[config.mk]
export PLATFORM = asap7
export DESIGN_NAME = flag_status_table
export DESIGN_NICKNAME = d
export VERILOG_FILES = /design/src/rtl/flag_status_table_pkg.sv /design/src/rtl/flag_status_table_channel.sv /design/src/rtl/flag_status_table.sv
export SDC_FILE = /design/constraint.sdc
export NUM_CORES = 1
export LEC_CHECK = 0
export CAP_MARGIN = 20
export CORE_ASPECT_RATIO = 1.2
export CORE_MARGIN = 0.75
export CORE_UTILIZATION = 55
export CORNER = WC
export DETAILED_ROUTE_END_ITERATION = 12
export DONT_BUFFER_PORTS = 1
export GPL_TIMING_DRIVEN = 0
export HOLD_SLACK_MARGIN = 6.0
export PLACE_DENSITY = 0.76
export SLEW_MARGIN = 20
export SYNTH_ARGS = -nofsm -noshare
export SYNTH_HDL_FRONTEND = slang
export SYNTH_HIERARCHICAL = 1
export SYNTH_MINIMUM_KEEP_SIZE = 0
export SYNTH_SLANG_ARGS = --single-unit
[constraint.sdc]
# times in ps, capacitances in fF
create_clock -name CLK -period 1150 [get_ports CLK]
set_input_delay 230 -clock CLK [delete_from_list [all_inputs] [get_ports CLK]]
set_output_delay 230 -clock CLK [all_outputs]
set_load 5 [all_outputs]
[src/rtl/flag_status_table_pkg.sv]
// Shared definitions for the flag rename-status table: channel indices, flag bit
// positions and CDB field offsets common with the register status table.
package flag_status_table_pkg;

  localparam int FST_TAG_W = 3;

  localparam int CH_NZ = 0;
  localparam int CH_CV = 1;

  localparam int FLAG_N = 3;
  localparam int FLAG_Z = 2;
  localparam int FLAG_C = 1;
  localparam int FLAG_V = 0;

  // CDB port p occupies [p*width +: width] of each packed bus.
  function automatic int cdb_tag_lsb(input int p, input int tag_w);
    return p * tag_w;
  endfunction

  function automatic int cdb_flags_lsb(input int p, input int flag_w);
    return p * flag_w;
  endfunction

endpackage

[src/rtl/flag_status_table_channel.sv]
// One flag channel: producer busy/tag/value state, CDB snoop and same-cycle forward.
module flag_status_channel
  import flag_status_table_pkg::*;
#(
  parameter int TAG_W   = FST_TAG_W,
  parameter int FLAG_W  = 4,
  parameter int NUM_CDB = 2
) (
  input  logic                      CLK,
  input  logic                      Reset,
  input  logic                      append,
  input  logic                      set,
  input  logic [TAG_W-1:0]          rob_tail,
  input  logic                      flush,
  input  logic [NUM_CDB-1:0]        cdb_valid,
  input  logic [NUM_CDB*TAG_W-1:0]  cdb_tag,
  input  logic [NUM_CDB*FLAG_W-1:0] cdb_flags,
  output logic                      ready,
  output logic [TAG_W-1:0]          tag,
  output logic [FLAG_W-1:0]         value,
  output logic                      fwd_ready,
  output logic [FLAG_W-1:0]         fwd_value
);

  logic              hit;
  logic [FLAG_W-1:0] hit_flags;

  // Scan from the highest port down so the lowest matching port wins. Only a
  // busy channel can match; a stale tag on a ready channel is ignored.
  always_comb begin
    hit       = 1'b0;
    hit_flags = '0;
    for (int p = NUM_CDB - 1; p >= 0; p--) begin
      if (!ready && cdb_valid[p] &&
          cdb_tag[cdb_tag_lsb(p, TAG_W) +: TAG_W] == tag) begin
        hit       = 1'b1;
        hit_flags = cdb_flags[cdb_flags_lsb(p, FLAG_W) +: FLAG_W];
      end
    end
  end

  assign fwd_ready = ready | hit;
  assign fwd_value = hit ? hit_flags : value;

  always_ff @(posedge CLK or posedge Reset) begin
    if (Reset) begin
      ready <= 1'b1;
      tag   <= '0;
      value <= '0;
    end else if (flush) begin
      ready <= 1'b1;
    end else if (append && set) begin
      // The new producer supersedes any broadcast of the old tag this cycle.
      ready <= 1'b0;
      tag   <= rob_tail;
    end else if (hit) begin
      ready <= 1'b1;
      value <= hit_flags;
    end
  end

endmodule

[src/rtl/flag_status_table.sv]
// Rename-status table for condition flags: NUM_CH independent channels, each
// tracking its pending ROB producer and capturing the flag value from the CDB.
module flag_status_table
  import flag_status_table_pkg::*;
#(
  parameter int TAG_W   = FST_TAG_W,
  parameter int NUM_CH  = 2,
  parameter int FLAG_W  = 4,
  parameter int NUM_CDB = 2
) (
  input  logic                      CLK,
  input  logic                      Reset,
  input  logic                      append,
  input  logic [NUM_CH-1:0]         set_mask,
  input  logic [TAG_W-1:0]          rob_tail,
  input  logic                      flush,
  input  logic [NUM_CDB-1:0]        cdb_valid,
  input  logic [NUM_CDB*TAG_W-1:0]  cdb_tag,
  input  logic [NUM_CDB*FLAG_W-1:0] cdb_flags,
  output logic [NUM_CH-1:0]         ready,
  output logic [NUM_CH*TAG_W-1:0]   tag,
  output logic [NUM_CH*FLAG_W-1:0]  value,
  output logic [NUM_CH-1:0]         fwd_ready,
  output logic [NUM_CH*FLAG_W-1:0]  fwd_value
);

  for (genvar c = 0; c < NUM_CH; c++) begin : g_ch
    flag_status_channel #(
      .TAG_W  (TAG_W),
      .FLAG_W (FLAG_W),
      .NUM_CDB(NUM_CDB)
    ) u_ch (
      .CLK      (CLK),
      .Reset    (Reset),
      .append   (append),
      .set      (set_mask[c]),
      .rob_tail (rob_tail),
      .flush    (flush),
      .cdb_valid(cdb_valid),
      .cdb_tag  (cdb_tag),
      .cdb_flags(cdb_flags),
      .ready    (ready[c]),
      .tag      (tag[c*TAG_W +: TAG_W]),
      .value    (value[c*FLAG_W +: FLAG_W]),
      .fwd_ready(fwd_ready[c]),
      .fwd_value(fwd_value[c*FLAG_W +: FLAG_W])
    );
  end

endmodule
[asap7_excerpts/config.mk]
# Some lines of asap7/config.mk
# A value set with ?= is a default, which the design's own settings replace.
export DONT_USE_CELLS          = *x1p*_ASAP7* *xp*_ASAP7*
export DONT_USE_CELLS          += SDF* ICG*
export IO_PLACER_H             ?= M4
export IO_PLACER_V             ?= M5
export PLACE_DENSITY ?= 0.60
export MIN_ROUTING_LAYER       ?= M2
export MIN_CLK_ROUTING_LAYER   ?= M4
export MAX_ROUTING_LAYER       ?= M7
[asap7_excerpts/tech.lef]
# Some lines of asap7/lef/asap7_tech_1x_201209.lef
LAYER M1
  TYPE ROUTING ;
  DIRECTION VERTICAL ;
  PITCH 0.036 ;
  WIDTH 0.018 ;
END M1
LAYER M2
  TYPE ROUTING ;
  DIRECTION HORIZONTAL ;
  WIDTH 0.018 ;
  PITCH 0.045 0.036 ;
END M2
LAYER M3
  TYPE ROUTING ;
  DIRECTION VERTICAL ;
  PITCH 0.036 ;
  WIDTH 0.018 ;
END M3
LAYER M4
  TYPE ROUTING ;
  DIRECTION HORIZONTAL ;
  PITCH 0.048 ;
  WIDTH 0.024 ;
END M4
LAYER M5
  TYPE ROUTING ;
  DIRECTION VERTICAL ;
  PITCH 0.048 ;
  WIDTH 0.024 ;
END M5
LAYER M6
  TYPE ROUTING ;
  DIRECTION HORIZONTAL ;
  PITCH 0.064 ;
  WIDTH 0.032 ;
END M6
LAYER M7
  TYPE ROUTING ;
  DIRECTION VERTICAL ;
  PITCH 0.064 ;
  WIDTH 0.032 ;
  TYPE ROUTING ;
  DIRECTION VERTICAL ;
END M7
# Some lines of asap7/lef/asap7sc7p5t_28_R_1x_220121a.lef
SITE asap7sc7p5t
  CLASS CORE ;
  SIZE 0.054 BY 0.270 ;
END asap7sc7p5t
[asap7_excerpts/setRC.tcl]
# Some lines of asap7/setRC.tcl
# kohm/um and fF/um, for estimates until the routed wires are extracted.
set_layer_rc -layer M2 -resistance 4.62311E-02 -capacitance 1.84542E-01
set_layer_rc -layer M3 -resistance 3.63251E-02 -capacitance 1.53955E-01
set_layer_rc -layer M4 -resistance 2.03083E-02 -capacitance 1.89434E-01
set_layer_rc -layer M5 -resistance 1.93005E-02 -capacitance 1.71593E-01
set_layer_rc -layer M6 -resistance 1.18619E-02 -capacitance 1.76146E-01
set_layer_rc -layer M7 -resistance 1.25311E-02 -capacitance 1.47030E-01
set_wire_rc -signal -resistance 3.23151E-02 -capacitance 1.73323E-01
set_wire_rc -clock -resistance 5.13971E-02 -capacitance 1.44549E-01
[asap7_excerpts/cells.lib]
/* Parts of the Liberty data used for synthesis and timing (excerpt, values as in the source).
   Cells: for some kinds of gate, the type with the most total area after synthesis. It also covers
   part of the worst setup path after synthesis. Delay tables are given for some arcs of that path.
   Where several tables fit an arc's edges, the slowest sets its delay; tables that set no delay on
   this path are left out. The other tables are samples, cut to their first index points. Units and
   nominal conditions, the same in each file, are given once. Everything else is left out. */
/* asap7/lib/NLDM/asap7sc7p5t_AO_RVT_SS_nldm_211120.lib.gz */
library (asap7sc7p5t_AO_RVT_SS_nldm_211120) {
  delay_model : table_lookup;
  capacitive_load_unit (1,ff);
  leakage_power_unit : "1pW";
  time_unit : "1ps";
  voltage_unit : "1V";
  nom_temperature : 100;
  nom_voltage : 0.63;
  operating_conditions (PVT_0P63V_100C) {
    process : 1;
    temperature : 100;
    voltage : 0.63;
  }
  cell (AO31x2_ASAP7_75t_R) {
    area : 0.23328;
    leakage_power () {
      value : 2994.63;
    }
    pin (Y) {
      direction : output;
      function : "(A1 * A2 * A3) + (B)";
    }
    pin (A1) {
      direction : input;
      capacitance : 1.02485;
    }
    pin (A2) {
      direction : input;
      capacitance : 0.952211;
    }
    pin (A3) {
      direction : input;
      capacitance : 0.942882;
    }
    pin (B) {
      direction : input;
      capacitance : 0.85922;
    }
  }
}
/* asap7/lib/NLDM/asap7sc7p5t_INVBUF_RVT_SS_nldm_220122.lib.gz */
library (asap7sc7p5t_INVBUF_RVT_SS_nldm_211120) {
  lu_table_template (delay_template_7x7_x1) {
    variable_1 : input_net_transition;
    variable_2 : total_output_net_capacitance;
  }
  cell (BUFx6f_ASAP7_75t_R) {
    area : 0.1458;
    pin (Y) {
      direction : output;
      function : "A";
      timing () {
        related_pin : "A";
        timing_sense : positive_unate;
        timing_type : combinational;
        cell_fall (delay_template_7x7_x1) {
          index_1 ("5, 10, 20, 40, 80, 160, 320");
          index_2 ("2.88, 5.76, 11.52, 23.04, 46.08, 92.16, 184.32");
          values ( \
            "23.4347, 26.8166, 32.4494, 42.4492, 61.4884, 99.0754, 174.014", \
            "25.3251, 28.6431, 34.2268, 44.2316, 63.2571, 100.827, 175.808", \
            "28.8082, 32.1925, 37.8381, 47.8333, 66.8814, 104.484, 179.415", \
            "35.6888, 39.0962, 44.7122, 54.6717, 73.7153, 111.175, 186.126", \
            "45.8207, 49.4843, 55.4354, 65.6246, 84.6795, 122.125, 197.015", \
            "59.1864, 63.2342, 69.599, 80.1976, 99.4632, 136.81, 211.456", \
            "76.2117, 80.7925, 87.8708, 99.0524, 118.571, 156.154, 230.7" \
          );
        }
      }
    }
    pin (A) {
      direction : input;
      capacitance : 1.11924;
    }
  }
}
/* asap7/lib/NLDM/asap7sc7p5t_SEQ_RVT_SS_nldm_220123.lib */
library (asap7sc7p5t_SEQ_RVT_SS_nldm_220123) {
  power_lut_template (passive_power_template_7x1) {
    variable_1 : input_transition_time;
  }
  cell (DFFASRHQNx1_ASAP7_75t_R) {
    area : 0.37908;
    leakage_power () {
      value : 4004.39;
    }
    pin (QN) {
      direction : output;
      function : "IQN";
    }
    pin (CLK) {
      direction : input;
      capacitance : 0.433982;
      internal_power () {
        when : "(!D * !RESETN * !SETN * !QN)";
        rise_power (passive_power_template_7x1) {
          index_1 ("5, 10");
          values ( \
            "0.212268, 0.210696" \
          );
        }
      }
    }
    pin (D) {
      direction : input;
      capacitance : 0.527811;
    }
    pin (RESETN) {
      direction : input;
      capacitance : 0.704025;
    }
    pin (SETN) {
      direction : input;
      capacitance : 1.02641;
    }
    ff (IQN,IQNN) {
      clear : "!SETN";
      clocked_on : "CLK";
      next_state : "!D";
      preset : "!RESETN";
    }
  }
}
/* asap7/lib/NLDM/asap7sc7p5t_SIMPLE_RVT_SS_nldm_211120.lib.gz */
library (asap7sc7p5t_SIMPLE_RVT_SS_nldm_211120) {
  lu_table_template (delay_template_7x7_x1) {
    variable_1 : input_net_transition;
    variable_2 : total_output_net_capacitance;
  }
  cell (OR5x1_ASAP7_75t_R) {
    area : 0.11664;
    pin (Y) {
      direction : output;
      function : "(A) + (B) + (C) + (D) + (E)";
      timing () {
        related_pin : "E";
        timing_sense : positive_unate;
        timing_type : combinational;
        cell_fall (delay_template_7x7_x1) {
          index_1 ("5, 10, 20, 40, 80, 160, 320");
          index_2 ("0.72, 1.44, 2.88, 5.76, 11.52, 23.04, 46.08");
          values ( \
            "70.6392, 77.7301, 88.9244, 106.953, 137.914, 195.008, 306.718", \
            "71.802, 78.8959, 90.0949, 108.141, 139.049, 196.184, 307.888", \
            "73.7134, 80.7947, 91.9709, 110.042, 140.961, 198.074, 309.776", \
            "76.7967, 83.8743, 95.0801, 113.129, 144.065, 201.161, 312.884", \
            "81.9727, 89.0235, 100.183, 118.266, 149.24, 206.321, 318.036", \
            "88.1221, 95.5176, 107.078, 125.597, 156.849, 214.146, 325.878", \
            "95.083, 102.879, 114.881, 134.086, 166.15, 224.027, 336.241" \
          );
        }
      }
    }
    pin (A) {
      direction : input;
      capacitance : 0.483058;
    }
    pin (B) {
      direction : input;
      capacitance : 0.434739;
    }
    pin (C) {
      direction : input;
      capacitance : 0.433194;
    }
    pin (D) {
      direction : input;
      capacitance : 0.434474;
    }
    pin (E) {
      direction : input;
      capacitance : 0.47167;
    }
  }
  cell (XNOR2x1_ASAP7_75t_R) {
    area : 0.17496;
    pin (Y) {
      direction : output;
      function : "(A * B) + (!A * !B)";
      timing () {
        related_pin : "B";
        timing_sense : positive_unate;
        timing_type : combinational;
        when : "A";
        cell_fall (delay_template_7x7_x1) {
          index_1 ("5, 10, 20, 40, 80, 160, 320");
          index_2 ("0.72, 1.44, 2.88, 5.76, 11.52, 23.04, 46.08");
          values ( \
            "25.6039, 29.362, 36.19, 49.0991, 74.3817, 124.665, 224.967", \
            "27.3878, 31.1442, 37.9753, 50.8912, 76.1855, 126.468, 226.774", \
            "31.0089, 34.7693, 41.5887, 54.5123, 79.8157, 130.099, 230.442", \
            "37.6758, 41.4012, 48.2223, 61.1759, 86.5101, 136.838, 237.168", \
            "47.159, 50.9787, 57.9874, 70.9443, 96.3094, 146.604, 246.973", \
            "59.9418, 64.0794, 71.2267, 84.2843, 109.679, 159.972, 260.304", \
            "75.9462, 80.4552, 88.0452, 101.299, 126.526, 176.738, 277.185" \
          );
        }
      }
    }
    pin (A) {
      direction : input;
      capacitance : 1.3931;
    }
    pin (B) {
      direction : input;
      capacitance : 1.40192;
    }
  }
  cell (XOR2x2_ASAP7_75t_R) {
    area : 0.16038;
    leakage_power () {
      value : 3291.53;
    }
    pin (Y) {
      direction : output;
      function : "(A * !B) + (!A * B)";
    }
    pin (A) {
      direction : input;
      capacitance : 0.847255;
    }
    pin (B) {
      direction : input;
      capacitance : 0.901156;
    }
  }
}
# ---- Word level (Yosys, flattened, before mapping)
# Cells that the tools add are included.
dict set report word_totals {
  register_bits 16
  wordCells 49
  output_inout_bits 26
}
dict set report classes {
  n_reduce_logical 18
  mux 16
  bitwise_logic 5
  eq_ne 4
}
# op count
set op_table {}
lappend op_table {{$mux W4} 6}
lappend op_table {{$eq A3 B3 Y1} 4}
lappend op_table {{$logic_and A1 B1 Y1} 10}
lappend op_table {{$mux W1} 10}
lappend op_table {{$reduce_and A2 Y1} 4}
lappend op_table {{$reduce_bool A3 Y1} 2}
lappend op_table {{$not A1 Y1} 3}
lappend op_table {{$logic_not A1 Y1} 2}
lappend op_table {{$or A1 B1 Y1} 2}

# ---- Logic depth before layout (Yosys ltp)
dict set report depth {
  depth_word 8
  mapped_depth 5
  depth_no_buf 4
}

# ---- Modules after synthesis
# Netlist, hierarchy kept.
# mod area_each_um2 seq_area_each_um2 cells_each instances
set by_module_without_submodules {}
lappend by_module_without_submodules {flag_status_channel 10.818 3.033 74 2}

# ---- Worst setup path after synthesis
# Ideal clock, no wire load.
dict set report synth_path {
  kind {in2out}
  from {input port cdb_tag[2]}
  to {output port fwd_value[0]}
  t_arrival_ps 456.9
  path_stages 5
  path_buffers 1
  path_slack_ps 463.1
  cell_sequence {XNOR2x1 OR5x1 BUFx6f OR2x2 OA31x2}
}
dict set report synth_via {
  elab_chain_cells 4
  elab_cells_between_ends 5
  cone_classes {eq/ne (1); mux (3); reduce/logical (1)}
}
# item line
set synth_rtl {}
lappend synth_rtl {{start, declared} flag_status_table.sv:18} ;# input logic [NUM_CDB*TAG_W-1:0] cdb_tag,
lappend synth_rtl {{$eq A3 B3 Y1 *} flag_status_table_channel.sv:35} ;# cdb_tag[cdb_tag_lsb(p, TAG_W) +: TAG_W] == tag) begin
lappend synth_rtl {{$logic_and A1 B1 Y1 *} flag_status_table_channel.sv:34} ;# if (!ready && cdb_valid[p] &&
lappend synth_rtl {{$mux W4 / $mux W1 (equally long branches)} flag_status_table_channel.sv:34}
lappend synth_rtl {{$mux W4 *} flag_status_table_channel.sv:43} ;# assign fwd_value = hit ? hit_flags : value;
lappend synth_rtl {{end, declared} flag_status_table.sv:24} ;# output logic [NUM_CH*FLAG_W-1:0] fwd_value
# Every way passes the cells marked *; elsewhere a longest branch is shown, timed or not.

# ---- Worst setup path in the final report
# Same ends and word-level chain as after synthesis.

# ---- The excerpt's cells in the synthesized netlist
# cell_type count area_um2
set synth_cell_usage {}
lappend synth_cell_usage {DFFASRHQNx1 16 6.065}
lappend synth_cell_usage {AO31x2 6 1.400}
lappend synth_cell_usage {XOR2x2 8 1.283}
lappend synth_cell_usage {XNOR2x1 6 1.050}
lappend synth_cell_usage {BUFx6f 4 0.583}
lappend synth_cell_usage {OR5x1 2 0.233}
lappend synth_cell_usage {{other types (25)} 106 11.022}
lappend synth_cell_usage {{all cells} 148 21.637}

# ---- Slew, load and delay along the worst setup path after synthesis
# Ideal clock, no wire load.
dict set report synth_path_start {
  kind {in2out}
  input_arrival_ps 230.0
}
# cell_type pins edges input_slew_ps load_fF arc_delay_ps t_out_ps
set synth_arcs {}
lappend synth_arcs {XNOR2x1 {B to Y} {fall to fall} 0.0 0.47 22.5 252.5}
lappend synth_arcs {OR5x1 {E to Y} {fall to fall} 22.5 1.12 78.0 330.5}
lappend synth_arcs {BUFx6f {A to Y} {fall to fall} 31.1 5.42 35.6 366.1}
lappend synth_arcs {OR2x2 {B to Y} {fall to fall} 16.8 0.46 34.3 400.5}
lappend synth_arcs {OA31x2 {B1 to Y} {fall to fall} 12.7 5.00 56.4 456.9}
dict set report synth_path_end {
  t_arrival_ps 456.9
  required_time_ps 920.0
  path_slack_ps 463.1
}

==> qor.csv <==
stage;metric;value;unit
final_layout;areaGrowthSynthToFinish;11.39;%
worst_setup_path;cp-end-kind;output pin;
synthesis;yosysTopAreaCell;DFFASRHQNx1;
synthesis;yosysWarnings;34;
place;dp.cells;212;
worst_setup_path;critical_path_class;primary input to output pin;
synthesis;synthCells;148;
final_layout;mostFrequentLayoutCells;20 x INVx1, 16 x DFFASRHQNx1, 16 x TIEHIx1, 12 x OA21x2;
drt;vias;1394;
die;dieArea;60.47;um^2
drt;drc_errors;0;
clocking;cts.reportedPaths.clkPinSlew;49;ps
timing;hold_viol;0;
die;fp.dieH;8.370;um
drt;wl_per_cell;1.912;um
place;dp_hpwl;353;um
die;core_area;38.27;um^2
pwr;ir_worst_vdd;1.542;mV
clocking;cts_buffers;3;
worst_setup_path;cp_slowest_cell;OR5x1;
clocking;insertion_delay;67;ps
timing;setup_tns;0;ps
synthesis;synth_compound_area_share;25.88;%
synthesis;synthAdderAreaFrac;0;%
global_routing;grt.total_usage;8.795;%
status;status;finished, final reports clean;
final_layout;fin_nets;192;
clocking;htree_levels;1;
clocking;clock-sinks;16;
synthesis;seq_area_frac_synth;28.03;%
drt;initialDrtViolationCount;40;
timing;tightest_slew;116.9;ps
clocking;cts_tree;built;
pwr;p_per_area;2431;nW/um^2
synthesis;ys_types;31;
timing;whs;134.2;ps
pwr;p_leak;261.5;nW
synthesis;synth-seq-cells;16;
clocking;cts-root-buf;BUFx2;
timing;rsz0062_at_grt;no;
final_layout;antenna_cells;0;
worst_setup_path;crit_path_start_kind;primary input;
final_layout;fin_util;62.97;%
synthesis;synth_top_area_share;28.03;%
drt;vias_per_cell;6.454;
worst_setup_path;cp_data_required_time;920;ps
place;place_congestion;0.5385;
clocking;cts_hold_buf;0;
job;max_cap_violations;0;
synthesis;avgSynthCellArea;0.1462;um^2
synthesis;synth_comb_area_leader;compound AO/OA/AOI/OAI gates;
die;io_pins;51;
hold_path;hold_class;flop to flop;
die;die_w;7.225;um
die;start_util;56.53;%
clocking;cts_setup_buffers;0;
global_routing;grt_max_degree;11;
die;rows;25;
global_routing;grt_pass1_wl;648;um
final_layout;fin_cells;216;
worst_setup_path;cp_cell_sequence;XNOR2x1, OR5x1, BUFx6f, OR2x2, OA31x2;
pwr;power;58.58;uW
place;postPlaceCellArea;23.71;um^2
drt;final_antenna_net_count;0;
timing;worst_slack;457.4;ps
synthesis;ys_async_sr_fraction;100.0;%
final_layout;final_common_cell;INVx1;
timing;max_freq;1444;MHz
synthesis;synth-simple-area-share;21.83;%
place;place.port_buffers;0;
worst_setup_path;cp_max_fo;8;
clocking;cts.path.max_buffers;2;
timing;skew;5.875;ps
final_layout;stdcell_area;24.10;um^2
synthesis;synthesis.area;21.64;um^2
timing;maxSlewHeadroom;63.47;%
synthesis;synth_xor_area_share;14.02;%
synthesis;synth_area_leaders;DFFASRHQNx1 28%, AO31x2 6.5%, XOR2x2 5.9%, OA21x2 5.7%, XNOR2x1 4.9%;
global_routing;grt_overflow;0;
timing;slew_violations;0;
drt;first_pass_iters;2;
global_routing;first_global_vias;1421;
timing;min_period;692.6;ps
drt;drt-total-wl;413;um
clocking;post_cts_resized;0;
worst_setup_path;critPathArrivalTime;463;ps
place;dp_slack;457.3;ps
final_layout;fillers;212;
synthesis;synth_flop_cell;DFFASRHQNx1;
worst_setup_path;crit_path_max_incr_delay;79;ps
timing;setup_viol;0;
timing;period_share;60.22;%
final_layout;drive_gt1_share;38.55;%
==> path summary, 6_finish.rpt <==
| kind | startpoint | endpoint | slack, ps | depth (start not counted) |
|---|---|---|---|---|
| max reg2reg | g_ch[1].u_ch/tag[1] | g_ch[1].u_ch/ready | 747 | 5 |
| min | g_ch[1].u_ch/tag[2] | g_ch[1].u_ch/tag[2] | 134 | 2 |
| min reg2reg | g_ch[1].u_ch/tag[2] | g_ch[1].u_ch/tag[2] | 134 | 2 |
| min in group asynchronous | Reset | g_ch[0].u_ch/value[3] | 152 | 1 |
| max in group asynchronous | Reset | g_ch[1].u_ch/ready | 933 | 1 |
| max | cdb_tag[2] | fwd_value[0] | 457 | 5 |
==> critical path, delay by kind of cell <==
family                    cells  cell delay [ps]
and+or+nand+nor               2              114
xor gates and xnor gates      1               24
buffers and inverters         1               36
AOI/OAI and AO/OA             1               57
==> cells by family (layout without fill, tap and decap cells) <==
group	Yosys count	count (layout)
AND/OR/NAND/NOR	44	44
AO/OA/AOI/OAI	40	40
buffers and inverters	28	32
XOR/XNOR	18	18
flip-flops	16	16
other	2	16
==> synth_stat cells (4+ instances only) <==
cell and instances:
AND5x1 6, OR2x2 4, AO31x2 6, INVx1 20
NAND2x1 8, DFFASRHQNx1 16, XOR2x2 8, OR3x1 6
XOR2x1 4, AO22x2 6, AO21x1 6, BUFx6f 4
XNOR2x1 6, OA21x2 12, NOR2x1 4
==> cell type report <==
type                       instances  area (um^2)  area share [%]
multi-input combinational        102        13.36           55.41
tie                               16       0.6998           2.904
clock buffer                       4       0.3937           1.633
tap                               50        1.458           6.050
sequential                        16        6.065           25.17
inverter                          20       0.8748           3.630
buffer                             8        1.254           5.203
==> routing by layer <==
layer	share of wire (%)	GRT usage (%)	routed length [um]	up-vias
M5	5.1	3.150	21	0
M4	15	5.552	62	22
M3	51	19.33	209	100
M1	-	-	-	523
M2	29	14.67	121	749
M7	0	0	0	-
M6	0	0	0	0
==> flip-flops by register name (all words and copies together), names as in the netlist <==
name and cells:
g_ch.u_ch/tag 6, g_ch.u_ch/value 8, g_ch.u_ch/ready 2
==> power by group <==
part	internal (mW)	switching [mW]
combinational	0.0123	0.0187
sequential	0.0156	0.00286
clock	0.00438	0.00443
Power figures use the tool's default switching activity.
